--- src/rtl/serial_frame_pkg.sv ---
// Shared types and constants for the serial frame deserializer.
// The frame line idles high, a low start bit opens a frame and a high stop bit closes it.
package serial_frame_pkg;

   typedef enum logic [1:0] {
      IDLE  = 2'd0,
      DATA  = 2'd1,
      STOP  = 2'd2,
      BREAK = 2'd3
   } state_t;

   localparam logic START_BIT  = 1'b0;
   localparam logic STOP_BIT   = 1'b1;
   localparam logic IDLE_LEVEL = 1'b1;

   localparam int DEFAULT_DATA_WIDTH = 8;
   localparam int BIT_COUNT_WIDTH    = $clog2(DEFAULT_DATA_WIDTH);

   // Guards against a zero-width counter when only a single data bit is used.
   function automatic int bit_count_width(input int data_width);
      return (data_width > 1) ? $clog2(data_width) : 1;
   endfunction

endpackage

--- src/rtl/serial_frame_hold_reg.sv ---
// Valid/ready holding register for received words, with overrun detection
// and a wrapping count of the words accepted into it.
module serial_frame_hold_reg #(
   parameter int DATA_WIDTH  = 8,
   parameter int COUNT_WIDTH = 16
) (
   input  logic                   clk,
   input  logic                   reset,
   input  logic                   load,
   input  logic [DATA_WIDTH-1:0]  load_data,
   input  logic                   ready,
   input  logic                   clear_errors,
   output logic [DATA_WIDTH-1:0]  data,
   output logic                   valid,
   output logic                   overrun,
   output logic [COUNT_WIDTH-1:0] count
);

   logic transfer;
   logic can_load;

   // A word leaving on this edge frees the slot for a word arriving on the same edge.
   assign transfer = valid & ready;
   assign can_load = ~valid | transfer;

   always_ff @(posedge clk) begin
      if (reset) begin
         data    <= '0;
         valid   <= 1'b0;
         overrun <= 1'b0;
         count   <= '0;
      end else begin
         if (load && can_load) begin
            data  <= load_data;
            valid <= 1'b1;
            count <= count + COUNT_WIDTH'(1);
         end else if (transfer) begin
            valid <= 1'b0;
         end

         // A new overrun outranks a clear requested on the same edge.
         if (load && !can_load) begin
            overrun <= 1'b1;
         end else if (clear_errors) begin
            overrun <= 1'b0;
         end
      end
   end

endmodule

--- src/rtl/serial_frame_deserializer.sv ---
// Frame FSM and shifter: recovers start/data/stop framed words from a one-bit-per-clock
// serial line and hands good words to the holding register.
module serial_frame_deserializer
   import serial_frame_pkg::*;
#(
   parameter int DATA_WIDTH  = 8,
   parameter int COUNT_WIDTH = 16
) (
   input  logic                   Clk_In,
   input  logic                   Reset_In,
   input  logic                   Serial_Data_In,
   input  logic                   Clear_Errors,
   output logic [DATA_WIDTH-1:0]  Data_Out,
   output logic                   Data_Out_Valid,
   input  logic                   Data_Out_Ready,
   output logic                   Frame_Error,
   output logic                   Overrun_Error,
   output logic [COUNT_WIDTH-1:0] Frame_Count,
   output logic                   Busy
);

   localparam int CW = bit_count_width(DATA_WIDTH);

   state_t                state;
   state_t                next_state;
   logic [CW-1:0]         bit_count;
   logic [DATA_WIDTH-1:0] shift_reg;
   logic                  last_bit;
   logic                  shift_en;
   logic                  good_stop;
   logic                  bad_stop;
   logic                  frame_error_q;

   assign last_bit = (bit_count == CW'(DATA_WIDTH - 1));

   always_ff @(posedge Clk_In) begin
      if (Reset_In) begin
         state <= IDLE;
      end else begin
         state <= next_state;
      end
   end

   always_comb begin
      next_state = state;
      case (state)
         IDLE:    if (Serial_Data_In == START_BIT) next_state = DATA;
         DATA:    if (last_bit) next_state = STOP;
         STOP:    next_state = (Serial_Data_In == STOP_BIT) ? IDLE : BREAK;
         BREAK:   if (Serial_Data_In == IDLE_LEVEL) next_state = IDLE;
         default: next_state = IDLE;
      endcase
   end

   always_comb begin
      shift_en  = (state == DATA);
      good_stop = (state == STOP) && (Serial_Data_In == STOP_BIT);
      bad_stop  = (state == STOP) && (Serial_Data_In != STOP_BIT);
      Busy      = (state != IDLE);
   end

   // Data bits arrive LSB first, so shifting in at the top leaves the first bit at bit 0.
   always_ff @(posedge Clk_In) begin
      if (Reset_In) begin
         bit_count     <= '0;
         shift_reg     <= '0;
         frame_error_q <= 1'b0;
      end else begin
         frame_error_q <= bad_stop;
         if (state == IDLE) begin
            bit_count <= '0;
         end else if (shift_en) begin
            bit_count <= bit_count + CW'(1);
         end
         if (shift_en) begin
            shift_reg <= {Serial_Data_In, shift_reg[DATA_WIDTH-1:1]};
         end
      end
   end

   assign Frame_Error = frame_error_q;

   serial_frame_hold_reg #(
      .DATA_WIDTH  (DATA_WIDTH),
      .COUNT_WIDTH (COUNT_WIDTH)
   ) u_hold_reg (
      .clk          (Clk_In),
      .reset        (Reset_In),
      .load         (good_stop),
      .load_data    (shift_reg),
      .ready        (Data_Out_Ready),
      .clear_errors (Clear_Errors),
      .data         (Data_Out),
      .valid        (Data_Out_Valid),
      .overrun      (Overrun_Error),
      .count        (Frame_Count)
   );

endmodule

--- config.mk ---
export PLATFORM = asap7
export DESIGN_NAME = serial_frame_deserializer
export DESIGN_NICKNAME = d
export VERILOG_FILES = /design/src/rtl/serial_frame_pkg.sv /design/src/rtl/serial_frame_hold_reg.sv /design/src/rtl/serial_frame_deserializer.sv
export SDC_FILE = /design/constraint.sdc
export NUM_CORES = 1
export LEC_CHECK = 0
export ABC_CLOCK_PERIOD_IN_PS = 595
export BUFFER_PORTS_ARGS = -buffer_cell BUFx4_ASAP7_75t_R
export CAP_MARGIN = 20
export CORE_UTILIZATION = 50
export CORNER = TC
export CTS_BUF_LIST = BUFx16f_ASAP7_75t_R
export DETAILED_ROUTE_END_ITERATION = 12
export PLACE_DENSITY = 0.73
export SLEW_MARGIN = 20
export SYNTH_ARGS = -nofsm -noshare
export SYNTH_HDL_FRONTEND = slang
export SYNTH_SLANG_ARGS = --single-unit
--- constraint.sdc ---
# times in ps, capacitances in fF
create_clock -name Clk_In -period 595 [get_ports Clk_In]
set_input_delay 29.75 -clock Clk_In [delete_from_list [all_inputs] [get_ports Clk_In]]
set_output_delay 29.75 -clock Clk_In [all_outputs]
set_load 5 [all_outputs]
==> results.txt, run 1 <==
----------------------------------------------------
[Outcome]
  Outcome ... complete, no violations

[Layout]
  Number of nets at the end of the flow ... 257
  Share of final-layout standard cells stronger than drive strength 1 ... 0.356
  Utilization of the core after routing ... 0.623
  Area growth syn-to-layout ... 20.6%
  # diodes ... 0
  Flip-flop count of the largest register, all copies and words added ... 16
  Most common library cell in the layout ignoring fill and taps ... INVx1_ASAP7_75t_R
  Design Area, Final ... 33.6 um2
  Leading cell types in the layout, fill and taps excluded ... INVx1_ASAP7_75t_R, DFFHQNx1_ASAP7_75t_R, BUFx4_ASAP7_75t_R, OA211x2_ASAP7_75t_R, AO21x1_ASAP7_75t_R
  Non-filler cells in the finished layout ... 307

[Clock tree]
  Post-cts resize count ... 0
  Cell at the root of the clock tree ... BUFx16f_ASAP7_75t_R
  Number of buffers inserted for hold repair after clock tree synthesis ... 0
  H-tree depth ... 2
  CTS tree ... done
  CTS max path bufs ... 2
  CTS sink cnt ... 40
  Insertion delay of the later-clocked pin in the worst-skew pair ... 42 ps
  Clock transition at the register clock pins on the worst setup and hold paths after CTS ... 11 ps
  Total clock buffers created by CTS ... 5
  Post-CTS setup-driven buffer insertion count ... 0

[Global route]
  Global-route wire length before repair ... 794 um
  Total gr overflow ... 0
  Via count of the first global-routing pass ... 1871
  Maximum number of pins on one net before global-route repair ... 37
  Global Route Usage Sum ... 0.0687

[Setup path]
  Start-to-end type of the worst setup path ... register to register
  Largest fanout on the critical path ... 21
  R2r startpoint ... state[1]
  Depth of the worst register-to-register path ... 4
  Cell count along the critical path ... 4
  Worst stage delay on the critical path ... 102 ps
  Startpoint kind of the worst setup timing path ... register
  CP top delay family ... simple AND/OR/NAND/NOR gates
  Worst path slowest cell ... AND4x1_ASAP7_75t_R
  Data required time at the worst endpoint ... 624 ps
  Crit path launch ... state[1]
  Critical Path Sink ... u_hold_reg.count[13]
  Minimum setup slack among reg-to-reg paths ... 268 ps
  Crit end category ... register
  Number of buffers and inverters on the critical path ... 1
  RR Endpoint ... u_hold_reg.count[13]
  Ordered cell list for the critical path ... INVx2, AND4x1, AND5x1, AO21x2
  Data arrival time of the critical path ... 356 ps

[STA]
  Setup repair after global routing missed its margin ... false
  Period utilization ... 0.550
  Worst-case clock skew ... 3.52 ps
  Post-route worst setup slack ... 268 ps
  Highest Clock Rate ... 3060 MHz
  Fin crit period ... 327 ps
  Relative max-transition margin ... 0.332
  Final slew viol count ... 0
  Slew at the pin with the worst max-slew slack ... 214 ps
  Count of endpoints failing setup in the final report ... 0
  Total negative slack ... 0 ps
  Hold violation count in the final report ... 0

[Routing]
  Drt pass-1 iters ... 2
  DRC violation count after routing ... 0
  Routed vias ... 1986
  Via density per instance ... 6.47
  Wire length reported by the detailed router ... 479 um
  Routed wire per std cell ... 1.56 um
  Remaining antenna violation count after routing ... 0
  Number of DRC markers in iteration 0 ... 26

[Pwr]
  Net switching fraction of the power ... 0.221
  Leak Pwr ... 0.0339 uW
  Cell-internal power ... 147 uW
  Peak supply drop ... 0.00207 V
  NetSw ... 41.7 uW
  Comb pwr share ... 0.047
  Power share of the clock group ... 0.512
  Sequential group share of total power ... 0.441
  Power density of the placed cells ... 5630 mW/mm2

[Synth]
  Warnings, synthesis ... 1
  Biggest area consumer among synthesized cells ... DFFHQNx1_ASAP7_75t_R
  Flop and latch count out of synthesis ... 40
  Count of cell types in the netlist ... 28
  Post-synthesis sequential area ratio ... 0.419
  Post-Syn Instances ... 224
  Average cell area after synthesis ... 0.124 um2
  Most area-consuming cells after synthesis ... DFFHQNx1_ASAP7_75t_R, OA211x2_ASAP7_75t_R, INVx1_ASAP7_75t_R
  Cell Area, Synth ... 27.9 um2
  Number of nets produced by synthesis ... 229
  Post-synth top area share ... 0.419

[Placed design]
  Placed insts ... 299
  Post-Place Worst Slack ... 267 ps
  GP Congestion ... 0.522
  Dpl hpwl ... 334 um
  Placed standard-cell area ... 31.7 um2
  IO buf count ... 32

[Die]
  Horizontal die dimension ... 9.46 um
  Initial cell density of the core ... 0.517
  Die outline height ... 9.46 um
  Total core area ... 53.9 um2
  Ports ... 33
  Die Area ... 89.6 um2
  # rows ... 27

[Job]
  Max-capacitance violation count ... 0

[Hold path]
  Hold WC Path Type ... primary input to register

----------------------------------------------------
## worst min-delay path by stage
stage                                   start                   to  slack, ps  cells past startpoint
final                                Reset_In             state[1]         15                      2
after global placement    u_hold_reg.count[3]  u_hold_reg.count[3]         56                      1
after floorplan                Serial_Data_In          Frame_Error         37                      2
after global routing                 Reset_In             state[1]         16                      2
after CTS                            Reset_In             state[1]         15                      2
after detailed placement  u_hold_reg.count[3]  u_hold_reg.count[3]         57                      1
## worst reg2reg max path: cells and delay by family (launching register included)
kind                   cells  stage delay [ps]
flip-flops                 1               95
AO/OA/AOI/OAI              1               19
AND/OR/NAND/NOR            2              168
buffers and inverters      1               35
## cell usage after synthesis
library cell	n
OR5x1_ASAP7_75t_R	2
AND4x1_ASAP7_75t_R	5
OR4x2_ASAP7_75t_R	2
OR3x1_ASAP7_75t_R	9
AO21x2_ASAP7_75t_R	4
NOR2x1_ASAP7_75t_R	13
AOI21x1_ASAP7_75t_R	3
OA211x2_ASAP7_75t_R	19
XNOR2x2_ASAP7_75t_R	1
OR4x1_ASAP7_75t_R	8
BUFx2_ASAP7_75t_R	7
NOR3x1_ASAP7_75t_R	1
INVx1_ASAP7_75t_R	43
OA21x2_ASAP7_75t_R	7
INVx2_ASAP7_75t_R	2
BUFx6f_ASAP7_75t_R	2
AND3x2_ASAP7_75t_R	1
DFFHQNx1_ASAP7_75t_R	40
AND5x1_ASAP7_75t_R	5
AND3x1_ASAP7_75t_R	6
AO21x1_ASAP7_75t_R	17
BUFx3_ASAP7_75t_R	2
NAND2x1_ASAP7_75t_R	10
AO31x2_ASAP7_75t_R	1
OR2x2_ASAP7_75t_R	6
AND2x2_ASAP7_75t_R	4
OA31x2_ASAP7_75t_R	3
NAND3x1_ASAP7_75t_R	1
## logic make-up (layout without fill, tap and decap cells)
group | after synthesis | after routing | share of synthesized area
simple gates | 73 | 73 | 0.251
buf+inv | 56 | 85 | 0.107
compound gates | 54 | 54 | 0.218
flops | 40 | 40 | 0.419
xor+xnor | 1 | 1 | 0.00576
## power groups by stage
stage	Sequential [uW]	Clock [uW]	Combinational, uW
5_1_grt	83.4	100	9.43
3_3_place_gp	85.4	0	8.96
3_5_place_dp	85.4	0	8.94
2_1_floorplan	85.3	0	7.48
6_report	83.4	96.8	8.93
4_1_cts	83.5	97.5	8.96
## area by class of cell
type,instances,area [um2]
Timing Repair Buffer,32,3.27
Clock inverter,3,0.277
Sequential cell,40,11.7
Tap cell,54,1.57
Inverter,45,2.00
Fill cell,279,20.3
Clock buffer,5,1.60
Multi-Input combinational cell,128,13.2
## metrics by stage
stage | hold slack (ps) | total power, uW
after CTS | 15.1 | 190
after detailed placement | 57.3 | 94.4
after global routing | 15.5 | 193
after global placement | 56.5 | 94.4
final | 15.4 | 189
after floorplan | 37.5 | 92.8
## routing by layer
| layer | track usage | wire (um) |
|---|---|---|
| M2 | 0.147 | 196 |
| M3 | 0.131 | 225 |
| M4 | 0.0356 | 38 |
| M5 | 0.0227 | 19 |
| M6 | 0 | 0 |
| M7 | 0 | 0 |
Note: power is estimated with default switching activity, not from simulation.
==> inputs of run 2 (changes only) <==
--- a/config.mk
+++ b/config.mk
@@ -5,7 +5,8 @@
 export SDC_FILE = /design/constraint.sdc
 export NUM_CORES = 1
 export LEC_CHECK = 0
-export ABC_CLOCK_PERIOD_IN_PS = 595
+export ABC_AREA = 1
+export ABC_CLOCK_PERIOD_IN_PS = 335
 export BUFFER_PORTS_ARGS = -buffer_cell BUFx4_ASAP7_75t_R
 export CAP_MARGIN = 20
 export CORE_UTILIZATION = 50
==> constraint.sdc (replaced) <==
# times in ps, capacitances in fF
create_clock -name Clk_In -period 335 [get_ports Clk_In]
set_input_delay 16.75 -clock Clk_In [delete_from_list [all_inputs] [get_ports Clk_In]]
set_output_delay 16.75 -clock Clk_In [all_outputs]
set_load 5 [all_outputs]
==> run 2 against run 1 <==
Compared with the run above: utilization down 0.84 points; critical path depth up 1; die area up 4.2%.
==> results.txt, run 2 <==
----------------------------------------------------
[Routing]
  Drt pass-1 iters ... 3 (+1)
  Remaining antenna violation count after routing ... 0 (unchanged)
  Wire length reported by the detailed router ... 436 um (-9.0%)
  Routed wire per std cell ... 1.37 um (-12%)
  Number of DRC markers in iteration 0 ... 33 (+27%)
  Routed vias ... 1796 (-9.6%)
  DRC violation count after routing ... 0 (unchanged)
  Via density per instance ... 5.65 (-13%)

[Layout]
  Number of nets at the end of the flow ... 266 (+3.5%)
  Share of final-layout standard cells stronger than drive strength 1 ... 0.324 (-0.0313)
  Most common library cell in the layout ignoring fill and taps ... INVx1_ASAP7_75t_R
  Leading cell types in the layout, fill and taps excluded ... INVx1_ASAP7_75t_R, DFFHQNx1_ASAP7_75t_R, BUFx4_ASAP7_75t_R, NOR2x1_ASAP7_75t_R, NAND2x1_ASAP7_75t_R
  # diodes ... 0 (unchanged)
  Flip-flop count of the largest register, all copies and words added ... 16 (unchanged)
  Area growth syn-to-layout ... 20.6% (about the same)

[STA]
  Count of endpoints failing setup in the final report ... 0 (unchanged)
  Highest Clock Rate ... 3790 MHz (+24%)
  Hold Worst Slack ... 11.8 ps (-3.59 ps)
  Final slew viol count ... 0 (unchanged)
  Slew at the pin with the worst max-slew slack ... 132 ps (-81.6 ps)
  Total negative slack ... 0 ps (unchanged)
  Worst-case clock skew ... 2.76 ps (-0.758 ps)
  Fin crit period ... 264 ps (-63.2 ps)
  Hold violation count in the final report ... 0 (unchanged)
  Setup repair after global routing missed its margin ... false
  Relative max-transition margin ... 0.587 (+0.255)
  Period utilization ... 0.788 (+0.238)

[Pwr]
  Power share of the clock group ... 0.525 (+0.013)
  Leak Pwr ... 0.0331 uW (-2.3%)
  NetSw ... 69.9 uW (+68%)
  Cell-internal power ... 278 uW (+89%)
  Peak supply drop ... 0.00371 V (+79%)
  Comb pwr share ... 0.048 (about the same)
  Sequential group share of total power ... 0.427 (-0.014)
  Net switching fraction of the power ... 0.201 (-0.0197)
  Power density of the placed cells ... 9830 mW/mm2 (+75%)

[Synth]
  Dominant cell by count in the synthesized netlist ... INVx1_ASAP7_75t_R
  Average cell area after synthesis ... 0.129 um2 (+3.5%)
  Commonest cells in the netlist ... INVx1_ASAP7_75t_R, DFFHQNx1_ASAP7_75t_R, NOR2x1_ASAP7_75t_R
  Biggest area consumer among synthesized cells ... DFFHQNx1_ASAP7_75t_R
  Cell Area, Synth ... 29.4 um2 (+5.3%)
  Async set-or-reset flop fraction in the synthesized netlist ... 0 (unchanged)
  Post-Syn Instances ... 228 (+1.8%)
  Flip-flop cell with the highest count after synthesis ... DFFHQNx1_ASAP7_75t_R
  Flop and latch count out of synthesis ... 40 (unchanged)
  Number of nets produced by synthesis ... 233 (+1.7%)
  Post-synthesis sequential area ratio ... 0.397 (-0.0212)
  Post-synth top area share ... 0.397 (-0.0212)
  Count of cell types in the netlist ... 26 (-7.1%)
  Most area-consuming cells after synthesis ... DFFHQNx1_ASAP7_75t_R, NOR2x1_ASAP7_75t_R, NAND2x1_ASAP7_75t_R
  Warnings, synthesis ... 1 (unchanged)

[Setup path]
  Data arrival time of the critical path ... 287 ps (-69 ps)
  Largest fanout on the critical path ... 24 (+14%)
  Start-to-end type of the worst setup path ... register to register
  Startpoint kind of the worst setup timing path ... register
  Crit end category ... register
  Data required time at the worst endpoint ... 359 ps (-265 ps)

[Global route]
  M2 Resource Use GR ... 0.149 (+0.00135)
  Global Route Usage Sum ... 0.0627 (-0.00597)
  Total gr overflow ... 0 (unchanged)
  M3 usage ... 0.110 (-0.0205)
  Global-route wire length before repair ... 741 um (-6.7%)
  Maximum number of pins on one net before global-route repair ... 25 (-32%)
  Via count of the first global-routing pass ... 1713 (-8.4%)
  GRT Max-Usage Layer ... M2
  M4 capacity usage during global routing ... 0.0268 (-0.00886)

[Die]
  Die outline height ... 9.66 um (+2.1%)
  Total core area ... 57.6 um2 (+6.7%)
  # rows ... 28 (+3.7%)
  Horizontal die dimension ... 9.66 um (+2.1%)
  Ports ... 33 (unchanged)
  Die Area ... 93.3 um2 (+4.2%)
  Initial cell density of the core ... 0.510 (-0.00674)

[Clock tree]
  Post-CTS setup-driven buffer insertion count ... 0 (unchanged)
  Total clock buffers created by CTS ... 5 (unchanged)
  Insertion delay of the later-clocked pin in the worst-skew pair ... 40 ps (-2 ps)
  Clock transition at the register clock pins on the worst setup and hold paths after CTS ... 11 ps (about the same)
  CTS sink cnt ... 40 (unchanged)
  Number of buffers inserted for hold repair after clock tree synthesis ... 0 (unchanged)
  CTS tree ... done
  Post-cts resize count ... 0 (unchanged)
  Cell at the root of the clock tree ... BUFx16f_ASAP7_75t_R
  CTS max path bufs ... 2 (unchanged)
  H-tree depth ... 2 (unchanged)

[Placed design]
  IO buf count ... 32 (unchanged)
  Dpl hpwl ... 324 um (-3.1%)
  GP Congestion ... 0.493 (-5.6%)

[Job]
  Max-capacitance violation count ... 0 (unchanged)

[Outcome]
  Outcome ... complete, no violations

[Hold path]
  Hold WC Path Type ... primary input to register

----------------------------------------------------
-- run 2: worst paths after layout --
check,start,end,slack [ps],cells after the start
hold / removal,Reset_In,state[1],12,2
setup / recovery,state[0],u_hold_reg.data[2],71,5
setup reg to reg,state[0],u_hold_reg.data[2],71,5
hold reg to reg,shift_reg[7],u_hold_reg.data[7],57,1
-- run 2: cell families (layout without fill, tap and decap cells) --
| group | after synthesis | in the layout | share of synthesized area |
|---|---|---|---|
| simple gates | 88 | 88 | 0.308 |
| buf+inv | 54 | 88 | 0.106 |
| compound gates | 46 | 46 | 0.189 |
| flops | 40 | 40 | 0.397 |
-- run 2: worst max-delay path, stage by stage (launching register included) --
cell                  delay [ps]
DFFHQNx1_ASAP7_75t_R          71
NAND2x2_ASAP7_75t_R           17
NOR3x2_ASAP7_75t_R            60
BUFx3_ASAP7_75t_R             54
NOR2x1_ASAP7_75t_R            18
AOI211x1_ASAP7_75t_R          16
-- run 2: metrics by stage --
| step | worst slack [ps] | power, uW | instance area, um2 | utilization | cells |
|---|---|---|---|---|---|
| 2_1_floorplan | 109 | 166 | 29.3 | - | 228 |
| 3_3_place_gp | 80.5 | 169 | 33.4 | 0.580 | 310 |
| 3_5_place_dp | 75.8 | 169 | 33.4 | 0.580 | 310 |
| 4_1_cts | 76.2 | 350 | 35.4 | 0.615 | 318 |
| 5_1_grt | 57.9 | 354 | 35.4 | 0.615 | 318 |
| 6_report | 71.2 | 348 | 35.4 | 0.615 | 318 |
-- run 2: power groups by stage --
stage | Combinational [uW] | Sequential [uW] | Clock (uW)
after floorplan | 14.1 | 152 | 0
after global placement | 16.6 | 152 | 0
after detailed placement | 16.8 | 152 | 0
after CTS | 16.8 | 149 | 184
after global routing | 17.6 | 149 | 188
final | 16.7 | 149 | 183
-- run 2: final cells by class --
cell class                      instances  area [um2]
Tap cell                               56        1.63
Sequential cell                        40        11.7
Clock buffer                            6        1.92
Multi-Input combinational cell        134        14.6
Inverter                               46        2.04
Timing Repair Buffer                   34        3.44
Clock inverter                          2       0.102
Fill cell                             331        22.2
-- run 2: per-layer routing --
layer	vias up	wire length [um]
M1	773	-
M6	0	0
M5	0	17
M7	-	0
M4	20	33
M3	54	193
M2	949	191
